`src/rtl/stack_pusher.sv`:
```
// 6502 stack push sequencer: writes 1-3 bytes to page STACK_PAGE, post-decrementing SP.
// Define STACK_PUSHER_BRK_FLAG_EN to force bit5=1 and bit4=brk_in_i in the pushed P byte.
module stack_pusher #(
  parameter int unsigned                       REG_WIDTH  = 8,
  parameter int unsigned                       ADDR_WIDTH = 16,
  parameter logic [ADDR_WIDTH-REG_WIDTH-1:0]   STACK_PAGE = 'h01,
  parameter logic [REG_WIDTH-1:0]              SP_RESET   = 'hFD
) (
  input  logic                  phi1_i,
  input  logic                  reset_i,
  input  logic                  start_i,
  input  logic [1:0]            mode_i,
  input  logic [REG_WIDTH-1:0]  data_in_i,
  input  logic [ADDR_WIDTH-1:0] pc_in_i,
  input  logic [REG_WIDTH-1:0]  status_in_i,
  input  logic                  brk_in_i,
  input  logic [REG_WIDTH-1:0]  sp_in_i,
  input  logic                  mem_ready_i,
  output logic [ADDR_WIDTH-1:0] addr_o,
  output logic [REG_WIDTH-1:0]  data_out_o,
  output logic                  write_en_o,
  output logic [REG_WIDTH-1:0]  sp_out_o,
  output logic                  busy_o,
  output logic                  done_o
);

  localparam logic [1:0] ModeByte = 2'b00;
  localparam logic [1:0] ModePc   = 2'b01;
  localparam logic [1:0] ModeRsvd = 2'b11;

  typedef enum logic [1:0] {StIdle, StWrite, StDone} state_e;

  state_e                  state_q;
  logic [1:0]              mode_q;
  logic [1:0]              idx_q;
  logic [REG_WIDTH-1:0]    pcl_q;
  logic [REG_WIDTH-1:0]    p_q;
  logic [REG_WIDTH-1:0]    sp_q;
  logic [ADDR_WIDTH-1:0]   addr_q;
  logic [REG_WIDTH-1:0]    data_out_q;
  logic                    write_en_q;
  logic                    busy_q;
  logic                    done_q;

  logic [REG_WIDTH-1:0]    p_in;
  logic [REG_WIDTH-1:0]    first_byte;
  logic [REG_WIDTH-1:0]    next_byte;
  logic [REG_WIDTH-1:0]    sp_dec;
  logic [1:0]              idx_inc;
  logic [1:0]              last_idx;
  logic                    is_last;

  always_comb begin
    p_in = status_in_i;
`ifdef STACK_PUSHER_BRK_FLAG_EN
    p_in[5] = 1'b1;
    p_in[4] = brk_in_i;
`endif
    // Byte 0 comes straight from the inputs since operands are latched on the same edge.
    first_byte = (mode_i == ModeByte) ? data_in_i : pc_in_i[ADDR_WIDTH-1 -: REG_WIDTH];
    sp_dec     = sp_q - REG_WIDTH'(1);
    idx_inc    = idx_q + 2'd1;
    next_byte  = (idx_inc == 2'd1) ? pcl_q : p_q;
    case (mode_q)
      ModeByte: last_idx = 2'd0;
      ModePc:   last_idx = 2'd1;
      default:  last_idx = 2'd2;
    endcase
    is_last = (idx_q == last_idx);
  end

`ifndef STACK_PUSHER_BRK_FLAG_EN
  logic unused_brk;
  assign unused_brk = brk_in_i;
`endif

  always_ff @(posedge phi1_i) begin
    if (reset_i) begin
      state_q    <= StIdle;
      mode_q     <= ModeByte;
      idx_q      <= 2'd0;
      pcl_q      <= '0;
      p_q        <= '0;
      sp_q       <= SP_RESET;
      addr_q     <= '0;
      data_out_q <= '0;
      write_en_q <= 1'b0;
      busy_q     <= 1'b0;
      done_q     <= 1'b0;
    end else begin
      case (state_q)
        StIdle: begin
          if (start_i && (mode_i != ModeRsvd)) begin
            mode_q     <= mode_i;
            pcl_q      <= pc_in_i[REG_WIDTH-1:0];
            p_q        <= p_in;
            sp_q       <= sp_in_i;
            idx_q      <= 2'd0;
            addr_q     <= {STACK_PAGE, sp_in_i};
            data_out_q <= first_byte;
            write_en_q <= 1'b1;
            busy_q     <= 1'b1;
            state_q    <= StWrite;
          end
        end
        StWrite: begin
          if (mem_ready_i) begin
            sp_q  <= sp_dec;
            idx_q <= idx_inc;
            if (is_last) begin
              write_en_q <= 1'b0;
              busy_q     <= 1'b0;
              done_q     <= 1'b1;
              state_q    <= StDone;
            end else begin
              // SP wraps within the page; the high address byte is never touched.
              addr_q     <= {STACK_PAGE, sp_dec};
              data_out_q <= next_byte;
            end
          end
        end
        StDone: begin
          done_q  <= 1'b0;
          state_q <= StIdle;
        end
        default: begin
          write_en_q <= 1'b0;
          busy_q     <= 1'b0;
          done_q     <= 1'b0;
          state_q    <= StIdle;
        end
      endcase
    end
  end

  assign addr_o     = addr_q;
  assign data_out_o = data_out_q;
  assign write_en_o = write_en_q;
  assign sp_out_o   = sp_q;
  assign busy_o     = busy_q;
  assign done_o     = done_q;

endmodule

```
`config.mk`:
```
export PLATFORM = asap7
export DESIGN_NAME = stack_pusher
export DESIGN_NICKNAME = d
export VERILOG_FILES = /design/src/rtl/stack_pusher.sv
export SDC_FILE = /design/constraint.sdc
export NUM_CORES = 1
export LEC_CHECK = 0
export BUFFER_PORTS_ARGS = -buffer_cell BUFx2_ASAP7_75t_R
export CAP_MARGIN = 5
export CORE_UTILIZATION = 40
export CORNER = BC
export CTS_CLUSTER_DIAMETER = 8
export DETAILED_ROUTE_END_ITERATION = 10
export PLACE_DENSITY = 0.65
export REMOVE_ABC_BUFFERS = 1
export SYNTH_ARGS = -nofsm -noshare
export SYNTH_HDL_FRONTEND = slang
export SYNTH_SLANG_ARGS = --single-unit
```
`constraint.sdc`:
```
# times in ps, capacitances in fF
create_clock -name phi1_i -period 230 [get_ports phi1_i]
set_input_delay 11.5 -clock phi1_i [delete_from_list [all_inputs] [get_ports phi1_i]]
set_output_delay 11.5 -clock phi1_i [all_outputs]
set_load 2 [all_outputs]
```
# After elaboration in Yosys (flattened, before gate mapping)
# Index checks and enable logic that the tools add are counted.
# classes
add_sub_neg,2
n_eq_ne,10
n_mux,28
n_bitwise,2
reduce_logical,11
# op_table
op,count
$mux 8,7
$mux 16,3
$pmux 16 s2,1
$pmux 8 s2,2
$pmux 2 s2,3
$mux 2,5
$ne 2x2->1 const B,5
$reduce_and 3->1,3
$reduce_and 4->1,2
$sub 8x1->8 const B,1
$eq 2x1->1 const B,3
$logic_not 2->1,3
$mux 1,5
$pmux 1 s3,1
$add 2x1->2 const B,1
$eq 2x2->1,1
$eq 2x2->1 const B,1
$not 1->1,2
$pmux 1 s2,1
$reduce_and 2->1,1
$reduce_bool 2->1,1
$logic_and 1x1->1,1
# totals
reg_bits,56
input_bits,47
output_inout_bits,35
elab_cells,63

# Depth between registers and ports, before layout
# Gate-level depths: netlist (run 1).
# depth
word_depth,6
depth_mapped,7
depth_no_buf,4

# Worst setup path before layout (run 1)
# OpenSTA, ideal clock, no wires.
# synth_timing
kind,flip-flop to flip-flop
from,register state_q[1]
to,register data_out_q[1] (netlist: data_out_o[1])
setup_time_ps,15.3
arrival_time_ps,175.1
t_required_ps,214.7
slack_ps,39.6
path_stages_with_launch,6
n_path_buf,1
period_less_slack_ps,190.4
cell_sequence,DFFHQNx1 > INVx1 > AOI221x1 > OA31x2 > BUFx4f > AO32x2
# synth_between
elab_chain_len,3
elab_cells_between_ends,8
cone_classes,eq/ne (4); mux (1); reduce/logical (3)
# synth_lines
element,line_no,source
"start, declared",33,state_e state_q;
"start signal, assigned",79,state_q <= StIdle;
"start signal, assigned",103,state_q <= StWrite;
"start signal, assigned",114,state_q <= StDone;
$eq 2x1->1 or $logic_not 2->1 (tied branches),91,case (state_q)
$ne 2x2->1 (no source line) or $reduce_bool 2->1 (tied branches),n/a,
$reduce_and 4->1 (no source line),n/a,
"end signal, assigned",100,data_out_q <= first_byte;
"end signal, assigned",118,data_out_q <= next_byte;
"end, declared",40,logic [REG_WIDTH-1:0] data_out_q;
# Parallel ways exist; a longest one is shown, timed or not.
# A chain may end at the register's enable or synchronous reset.

# Worst setup path after layout (run 1)
# layout_timing
from,register state_q[0]
to,register data_out_q[2] (netlist: data_out_o[2])
# Same word-level chain as after synthesis.

==> results.yml, run 1 <==
status:
  outcome: "completed"
place:
  dp_cells: 432
  dp_hpwl_um: 659
  portBuffers: 73
  placed_cell_area_um2: 46.1
  gp_congestion: 0.533
synth:
  synth.distinct_cells: 37
  synth_ff_type: "DFFHQNx1"
  synth_top_cell_by_area: "DFFHQNx1"
  netlist_area_um2: 39.8
  netlist_instances: 299
  synth_warnings: 1
  synth-seq-area-share_pct: 35.9
  synth_top_area_share_pct: 35.9
  synth-seq-cells: 49
  syn_avg_cell_area_um2: 0.133
  synthTopCellsByArea: "DFFHQNx1 36%, NAND2x1 8.1%, OA211x2 7.6%, BUFx2 4.8%, OA21x2 4.6%"
  async_flop_share_pct: 0
cts:
  cts_setup_buffers: 0
  cts_buffers: 5
  clockRootBuffer: "BUFx2"
  cts_resized: 0
  cts_tree: "built"
  clkSinkCount: 49
  clk_latency_ps: 43
  cts.clk_slew.worst_paths_ps: 35
  clockBufferDepth: 2
  cts_hold_buf: 48
  h-tree-depth: 2
routing:
  drc: 0
  wl_m2_um: 367
  ant_nets: 0
  route.m3.wl_um: 416
  top_layer_used: "M5"
  routed_wl_um: 894
  drt-initial-drc-count: 67
  via_per_inst: 6.59
  detail_route.wl_per_cell_um: 1.83
  drt_pass1_iterations: 3
  vias: 3216
  dr_wl_m4_um: 86
layout:
  final_common_cell: "BUFx2"
  layout-drive-gt1-share_pct: 54.6
  post-route-util_pct: 52.2
  design_area_um2: 50.4
  num_antenna_cells: 0
  fill_cells: 534
  final_nets: 462
  most-common-layout-cells: "126 x BUFx2, 49 x DFFHQNx1, 37 x NAND2x1"
  areaGrowthSynthToFinish_pct: 26.6
  fin_cells: 488
power_and_ir_drop:
  cellLeakagePower_nw: 30.0
  ir_drop_mv: 5.94
  p_per_area_nw_per_um2: 19400
  total_power_mw: 0.977
timing:
  min_period_ps: 198
  worst_slew_pin_slew_ps: 55.4
  setup_viol: 0
  maxSlewHeadroom_pct: 82.7
  hold_violations: 0
  maxSlewViolCount: 0
  finalClockSkew_ps: 4.10
  rsz0062_at_grt: "false"
  fin_crit_sh_pct: 85.9
  holdWs_ps: 1.46
  max_freq_ghz: 5.06
global_routing:
  grt_usage_pct: 7.48
  grt_pass1_wl_um: 1430
  grt_max_degree: 26
  grt_pass1_vias: 3035
  overflow: 0
floorplanning:
  dieArea_um2: 143
  pin_count: 82
  chipWidth_um: 12.0
  die_h_um: 12.0
  initial_core_util_pct: 41.2
  fp-row-count: 36
  core_area_um2: 96.6
worst_setup_path:
  start_kind: "flop"
  criticalPathCategory: "reg2reg"
  crit_required_ps: 265
  worstPathArrival_ps: 233
  cp_cell_sequence: "INVx3 -> AO221x1 -> AND4x2 -> AO32x2"
  cpPeakStageDelay_ps: 54
  slowest_stage: "DFFHQNx1"
  crit_fanout: 13
  endpoint_kind: "flop"
run:
  maxCapViolations: 0
min_path:
  hp-class: "in2reg"
-- area by class of cell --
class / count / area (um^2) / share of cell area, %
inverter: 32 / 1.43 / 2.83
clock inverter: 2 / 0.204 / 0.405
clock buffer: 6 / 0.598 / 1.19
tie: 7 / 0.306 / 0.607
sequential: 49 / 14.3 / 28.3
tap: 72 / 2.10 / 4.17
multi-input combinational: 185 / 21.4 / 42.5
timing repair buffer: 135 / 10.0 / 19.9
-- per-layer routing --
layer  track usage [%]  up-vias
M7                   0        -
M6                   0        0
M5                1.63        0
M4                2.99       35
M3                14.6      176
M2                17.3     1714
M1                   -     1291
-- metrics by stage --
step / setup slack, ps / TNS (ps)
after detailed placement: 32.9 / 0
after CTS: 31.5 / 0
after global placement: 34.4 / 0
after global routing: 23.4 / 0
after floorplan: -38.2 / -1018
final: 32.4 / 0
-- critical path: cells and delay by family, from the launching register on --
kind | cells | cell delay [ps]
AND/OR/NAND/NOR | 1 | 44
AO/OA/AOI/OAI | 2 | 65
buffers and inverters | 1 | 23
flip-flops | 1 | 54
-- power by group --
group	switching, mW	internal (mW)
Combinational	0.176	0.194
Clock	0.115	0.0679
Sequential	0.0319	0.392
Total	0.323	0.654
-- logic make-up after synthesis --
logic type / count (synthesis) / synth area share, %
AOI/OAI and AO/OA: 104 / 33.5
and+or+nand+nor: 76 / 18.3
buffers and inverters: 64 / 10.2
DFF: 49 / 35.9
xor gates and xnor gates: 5 / 2.01
other: 1 / 0.110
-- final timing paths --
check | slack, ps | end | startpoint | cells past startpoint
worst min-delay path | 1 | sp_out_o[0] | reset_i | 3
worst max register to register | 32 | data_out_o[2] | state_q[0] | 4
worst max-delay path | 32 | data_out_o[2] | state_q[0] | 4
worst min register to register | 38 | addr_o[8] | addr_o[8] | 1
-- state kept, by name, summed over array words and instances (netlist names) --
signal      count
sp_out_o        8
busy_o          1
addr_o          9
idx_q           2
p_q             8
state_q         2
pcl_q           8
data_out_o      8
mode_q          2
done_o          1
-- synth_stat cells, drive strengths merged, types with 3 or more instances --
| cell type | number |
|---|---|
| AND2 | 5 |
| AND3 | 15 |
| AND4 | 4 |
| AO21 | 16 |
| AO22 | 5 |
| AO221 | 11 |
| AO31 | 7 |
| AO32 | 8 |
| BUF | 32 |
| DFFHQN | 49 |
| INV | 32 |
| NAND2 | 37 |
| NAND3 | 3 |
| OA21 | 18 |
| OA211 | 26 |
| OA22 | 5 |
| OR3 | 3 |
| OR4 | 3 |
| XNOR2 | 5 |
(Power assumes the default switching activity.)
==> inputs of run 2 (changes only) <==
--- a/config.mk
+++ b/config.mk
@@ -9,9 +9,9 @@
 export CAP_MARGIN = 5
 export CORE_UTILIZATION = 40
 export CORNER = BC
+export CTS_BUF_LIST = BUFx8_ASAP7_75t_R BUFx16f_ASAP7_75t_R
 export CTS_CLUSTER_DIAMETER = 8
 export DETAILED_ROUTE_END_ITERATION = 10
-export PLACE_DENSITY = 0.65
 export REMOVE_ABC_BUFFERS = 1
 export SYNTH_ARGS = -nofsm -noshare
 export SYNTH_HDL_FRONTEND = slang
==> constraint.sdc (replaced) <==
# times in ps, capacitances in fF
create_clock -name phi1_i -period 200 [get_ports phi1_i]
set_input_delay 10 -clock phi1_i [delete_from_list [all_inputs] [get_ports phi1_i]]
set_output_delay 10 -clock phi1_i [all_outputs]
set_load 2 [all_outputs]
==> results.yml, run 2 (synthesized netlist as in run 1, its figures left out) <==
status:
  outcome: "completed"
timing:
  fin_crit_sh_pct: 89.7
  maxSlewViolCount: 0
  max_freq_ghz: 5.57
  maxSlewHeadroom_pct: 81.1
  setup_viol: 0
  hold_violations: 0
  min_period_ps: 179
  rsz0062_at_grt: "false"
  worst_slew_pin_slew_ps: 60.6
  finalClockSkew_ps: 2.03
worst_setup_path:
  slowest_stage: "DFFHQNx1"
  start_kind: "flop"
  cp_cell_sequence: "XNOR2x2 -> NAND3x2 -> AND4x2 -> AO32x2"
  worst-path-buf-inv: 0
  crit_required_ps: 230
  crit_family: "simple AND/OR/NAND/NOR gates"
  cpPeakStageDelay_ps: 52
  worstPathArrival_ps: 210
  criticalPathCategory: "reg2reg"
  crit_fanout: 12
  endpoint_kind: "flop"
routing:
  detail_route.wl_per_cell_um: 1.87
  drc: 0
  drt_pass1_iterations: 4
  via_per_inst: 6.55
  vias: 3037
  routed_wl_um: 868
  ant_nets: 0
  drt-initial-drc-count: 78
place:
  placed_cell_area_um2: 46.7
  gp_congestion: 0.535
  dp_hpwl_um: 655
  portBuffers: 73
layout:
  post-route-util_pct: 51.2
  fill_cells: 575
  num_antenna_cells: 0
  final_common_cell: "BUFx2"
  areaGrowthSynthToFinish_pct: 24.1
  design_area_um2: 49.4
  most-common-layout-cells: "91 x BUFx2, 49 x DFFHQNx1, 37 x NAND2x1"
  largest_reg_flops: 9
  final_nets: 438
  layout-drive-gt1-share_pct: 51.8
global_routing:
  grt_pass1_vias: 2963
  grt_use_m3_pct: 13.4
  grt_max_degree: 26
  use_m4_pct: 3.15
  global_route.usage.m2_pct: 17.6
  grt-busiest-layer: "M2"
  overflow: 0
  grt_pass1_wl_um: 1400
  grt_usage_pct: 7.32
cts:
  cts.clk_slew.worst_paths_ps: 15
  clk_latency_ps: 38
  clockBufferDepth: 2
  h-tree-depth: 2
  clockRootBuffer: "BUFx8"
  cts_tree: "built"
  cts_buffers: 5
  cts_resized: 0
  cts_setup_buffers: 0
  clkSinkCount: 49
floorplanning:
  core_area_um2: 96.6
  chipWidth_um: 12.0
  pin_count: 82
  initial_core_util_pct: 41.2
  die_h_um: 12.0
  dieArea_um2: 143
  fp-row-count: 36
run:
  maxCapViolations: 0
power_and_ir_drop:
  ir_drop_mv: 9.17
  p_per_area_nw_per_um2: 24600
  pwr-share-comb_pct: 35.3
  power_frac_clock_pct: 24.9
  p_switching_mw: 0.375
  power_frac_seq_pct: 39.8
  cellLeakagePower_nw: 30.0
  p_int_mw: 0.842
  p_sw_share_pct: 30.8
min_path:
  hp-class: "in2reg"
## run 2: cell types whose count changed in the layout (fill, tap and decap cells not counted)
| cell | delta |
|---|---|
| BUFx2 | -35 |
| BUFx8 | +5 |
| BUFx3 | +4 |
| BUFx6f | +2 |
| INVx5 | -2 |
| BUFx12 | -1 |
| BUFx16f | +1 |
| INVx2 | +1 |
| INVx6 | +1 |
## run 2: area by class of cell
| class | count | area, um^2 | share of cell area (%) |
|---|---|---|---|
| tie cells | 7 | 0.306 | 0.619 |
| repair buffers | 111 | 8.50 | 17.2 |
| inverters | 32 | 1.43 | 2.89 |
| multi-input cells | 185 | 21.4 | 43.4 |
| clock buffers | 6 | 1.20 | 2.42 |
| flip-flops and latches | 49 | 14.3 | 28.9 |
| clock inverters | 2 | 0.175 | 0.354 |
| well taps | 72 | 2.10 | 4.25 |
## run 2: final timing paths
path	startpoint	end	slack (ps)	cells after the start
worst max-delay path	idx_q[0]	data_out_o[2]	21	4
worst min-delay path	sp_in_i[2]	addr_o[2]	0.6	3
worst min register to register	addr_o[8]	addr_o[8]	36	1
worst max register to register	idx_q[0]	data_out_o[2]	21	4
## run 2: stage by stage
step / hold slack (ps) / power [mW] / worst slack [ps] / setup TNS [ps] / cells
floorplan: 4.73 / 0.801 / -68.2 / -2458 / 273
global placement: 29.4 / 0.920 / 16.6 / 0 / 438
detailed placement: 29.5 / 0.920 / 16.9 / 0 / 438
CTS: 0.716 / 1.22 / 22.0 / 0 / 464
global route: 0.186 / 1.25 / 13.6 / 0 / 464
finish: 0.645 / 1.22 / 20.6 / 0 / 464
## run 2: repair_timing
action | in CTS | in global routing
hold buffers | 18 | 0
endpoints found under the setup margin | 0 | 0
hold endpoints to repair | 20 | 0
## run 2: layer usage
metal | routed length (um) | vias to the layer above
M6 | 0 | 0
M3 | 383 | 140
M7 | 0 | -
M5 | 25 | 0
M1 | - | 1244
M4 | 78 | 36
M2 | 381 | 1617
## run 2: tightest hold or removal path: cells and delay by family
| kind | cells | cell delay (ps) |
|---|---|---|
| compound gates | 2 | 29 |
| buf+inv | 1 | 11 |
## run 2: power by group through the flow
stage | Sequential (mW) | Clock, mW | Combinational, mW
2_1_floorplan | 0.507 | 0 | 0.294
3_3_place_gp | 0.497 | 0 | 0.423
3_5_place_dp | 0.497 | 0 | 0.424
4_1_cts | 0.485 | 0.305 | 0.433
5_1_grt | 0.487 | 0.316 | 0.450
6_report | 0.484 | 0.303 | 0.430
==> inputs of run 3 (changes only) <==
--- a/config.mk
+++ b/config.mk
@@ -12,6 +12,7 @@
 export CTS_BUF_LIST = BUFx8_ASAP7_75t_R BUFx16f_ASAP7_75t_R
 export CTS_CLUSTER_DIAMETER = 8
 export DETAILED_ROUTE_END_ITERATION = 10
+export PLACE_DENSITY = 0.67
 export REMOVE_ABC_BUFFERS = 1
 export SYNTH_ARGS = -nofsm -noshare
 export SYNTH_HDL_FRONTEND = slang
==> constraint.sdc (replaced) <==
# times in ps, capacitances in fF
create_clock -name phi1_i -period 150 [get_ports phi1_i]
set_input_delay 7.5 -clock phi1_i [delete_from_list [all_inputs] [get_ports phi1_i]]
set_output_delay 7.5 -clock phi1_i [all_outputs]
set_load 2 [all_outputs]
==> results.yml, run 3 (synthesized netlist as in run 1, its figures left out) <==
status:
  outcome: "finished, violations left"
  violations: "hold timing, setup timing"
cts:
  clockRootBuffer: "BUFx8"
  clockBufferDepth: 2
  cts_buffers: 5
  clk_latency_ps: 38
  cts.clk_slew.worst_paths_ps: 16
  clkSinkCount: 49
  cts_tree: "built"
  h-tree-depth: 2
timing:
  max_freq_ghz: 5.95
  finalClockSkew_ps: 2.08
  worst_slew_pin_slew_ps: 44.0
  maxSlewHeadroom_pct: 86.2
  rsz0062_at_grt: "true"
  min_period_ps: 168
  maxSlewViolCount: 0
  fin_crit_sh_pct: 112
  finalWorstSetupSlack_ps: -18.0
  holdWs_ps: -0.0627
  hold_violations: 1
  totalNegativeSetupSlack_ps: -514
  setup_viol: 48
worst_setup_path:
  endpoint_kind: "flop"
  cp_cell_sequence: "INVx3 -> AOI221x1 -> BUFx3 -> OR3x2 -> OA211x2"
  start_kind: "flop"
  criticalPathCategory: "reg2reg"
  worstPathArrival_ps: 203
  crit_required_ps: 185
  slowest_stage: "DFFHQNx2"
  cpPeakStageDelay_ps: 51
  crit_fanout: 6
power_and_ir_drop:
  total_power_mw: 1.73
  p_per_area_nw_per_um2: 32000
  cellLeakagePower_nw: 34.7
  ir_drop_mv: 12.0
routing:
  route.m3.wl_um: 440
  ant_nets: 0
  drt-initial-drc-count: 80
  dr_wl_m4_um: 107
  wl_m2_um: 373
  vias: 3362
  drt_pass1_iterations: 4
  routed_wl_um: 960
  via_per_inst: 6.63
  drc: 0
  detail_route.wl_per_cell_um: 1.89
floorplanning:
  dieArea_um2: 143
  die_h_um: 12.0
  core_area_um2: 96.6
  pin_count: 82
  chipWidth_um: 12.0
  fp-row-count: 36
  initial_core_util_pct: 41.2
layout:
  final_nets: 481
  design_area_um2: 54.0
  most-common-layout-cells: "102 x BUFx2, 48 x DFFHQNx1, 39 x BUFx3"
  layout-drive-gt1-share_pct: 57.9
  post-route-util_pct: 55.9
  num_antenna_cells: 0
  largest_reg_flops: 9
  final_common_cell: "BUFx2"
  fill_cells: 515
  areaGrowthSynthToFinish_pct: 35.7
global_routing:
  overflow: 0
  grt_usage_pct: 8.05
  grt_pass1_vias: 3202
  grt_max_degree: 22
  grt_pass1_wl_um: 1530
place:
  portBuffers: 73
  placed_cell_area_um2: 49.1
  dp_hpwl_um: 704
  gp_congestion: 0.547
min_path:
  hp-class: "in2reg"
run:
  maxCapViolations: 0
[run 3: per-stage QoR]
stage / std cells / setup WS (ps)
global placement: 463 / -26.2
floorplan: 273 / -118
finish: 507 / -18.0
global route: 507 / -20.0
CTS: 497 / -14.5
detailed placement: 463 / -29.0
[run 3: final cells by class]
cell class	count	area, um^2	area share, %
clock inverters	1	0.0729	0.135
repair buffers	152	12.4	22.9
multi-input cells	187	22.0	40.8
well taps	72	2.10	3.89
clock buffers	7	1.37	2.54
tie cells	7	0.306	0.567
flip-flops and latches	49	14.3	26.5
inverters	32	1.43	2.65
[run 3: what timing repair did]
item,CTS,global route
hold endpoints to repair,20,10
hold buffers,18,10
setup endpoints to repair,49,49
pin swaps,14,22
setup buffers,3,0
gates resized for setup,17,3
cloned,5,0
[run 3: path summary, 6_finish.rpt]
check | start | to | slack [ps] | depth (start not counted)
setup reg to reg | state_q[0] | addr_o[7] | -18 | 5
hold reg to reg | addr_o[8] | addr_o[8] | 37 | 1
hold / removal | pc_in_i[7] | pcl_q[7] | -0.06 | 3
setup / recovery | state_q[0] | addr_o[7] | -18 | 5
[run 3: worst max-delay path, delay by kind of cell, from the launching register on]
family | cells | cell delay (ps)
flip-flops | 1 | 51
AO/OA/AOI/OAI | 2 | 46
buffers and inverters | 2 | 38
AND/OR/NAND/NOR | 1 | 29
[run 3: per-layer routing]
metal	part of all wire [%]	global-route usage, %	vias up
M7	0	0	-
M6	0	0	0
M5	4.0	2.50	0
M4	11	3.29	44
M3	46	15.5	218
M2	39	18.1	1765
M1	-	-	1335
[run 3: power by group]
group | switching (mW) | total [mW] | internal [mW]
logic | 0.304 | 0.666 | 0.362
clock network | 0.175 | 0.419 | 0.245
registers | 0.0371 | 0.641 | 0.604
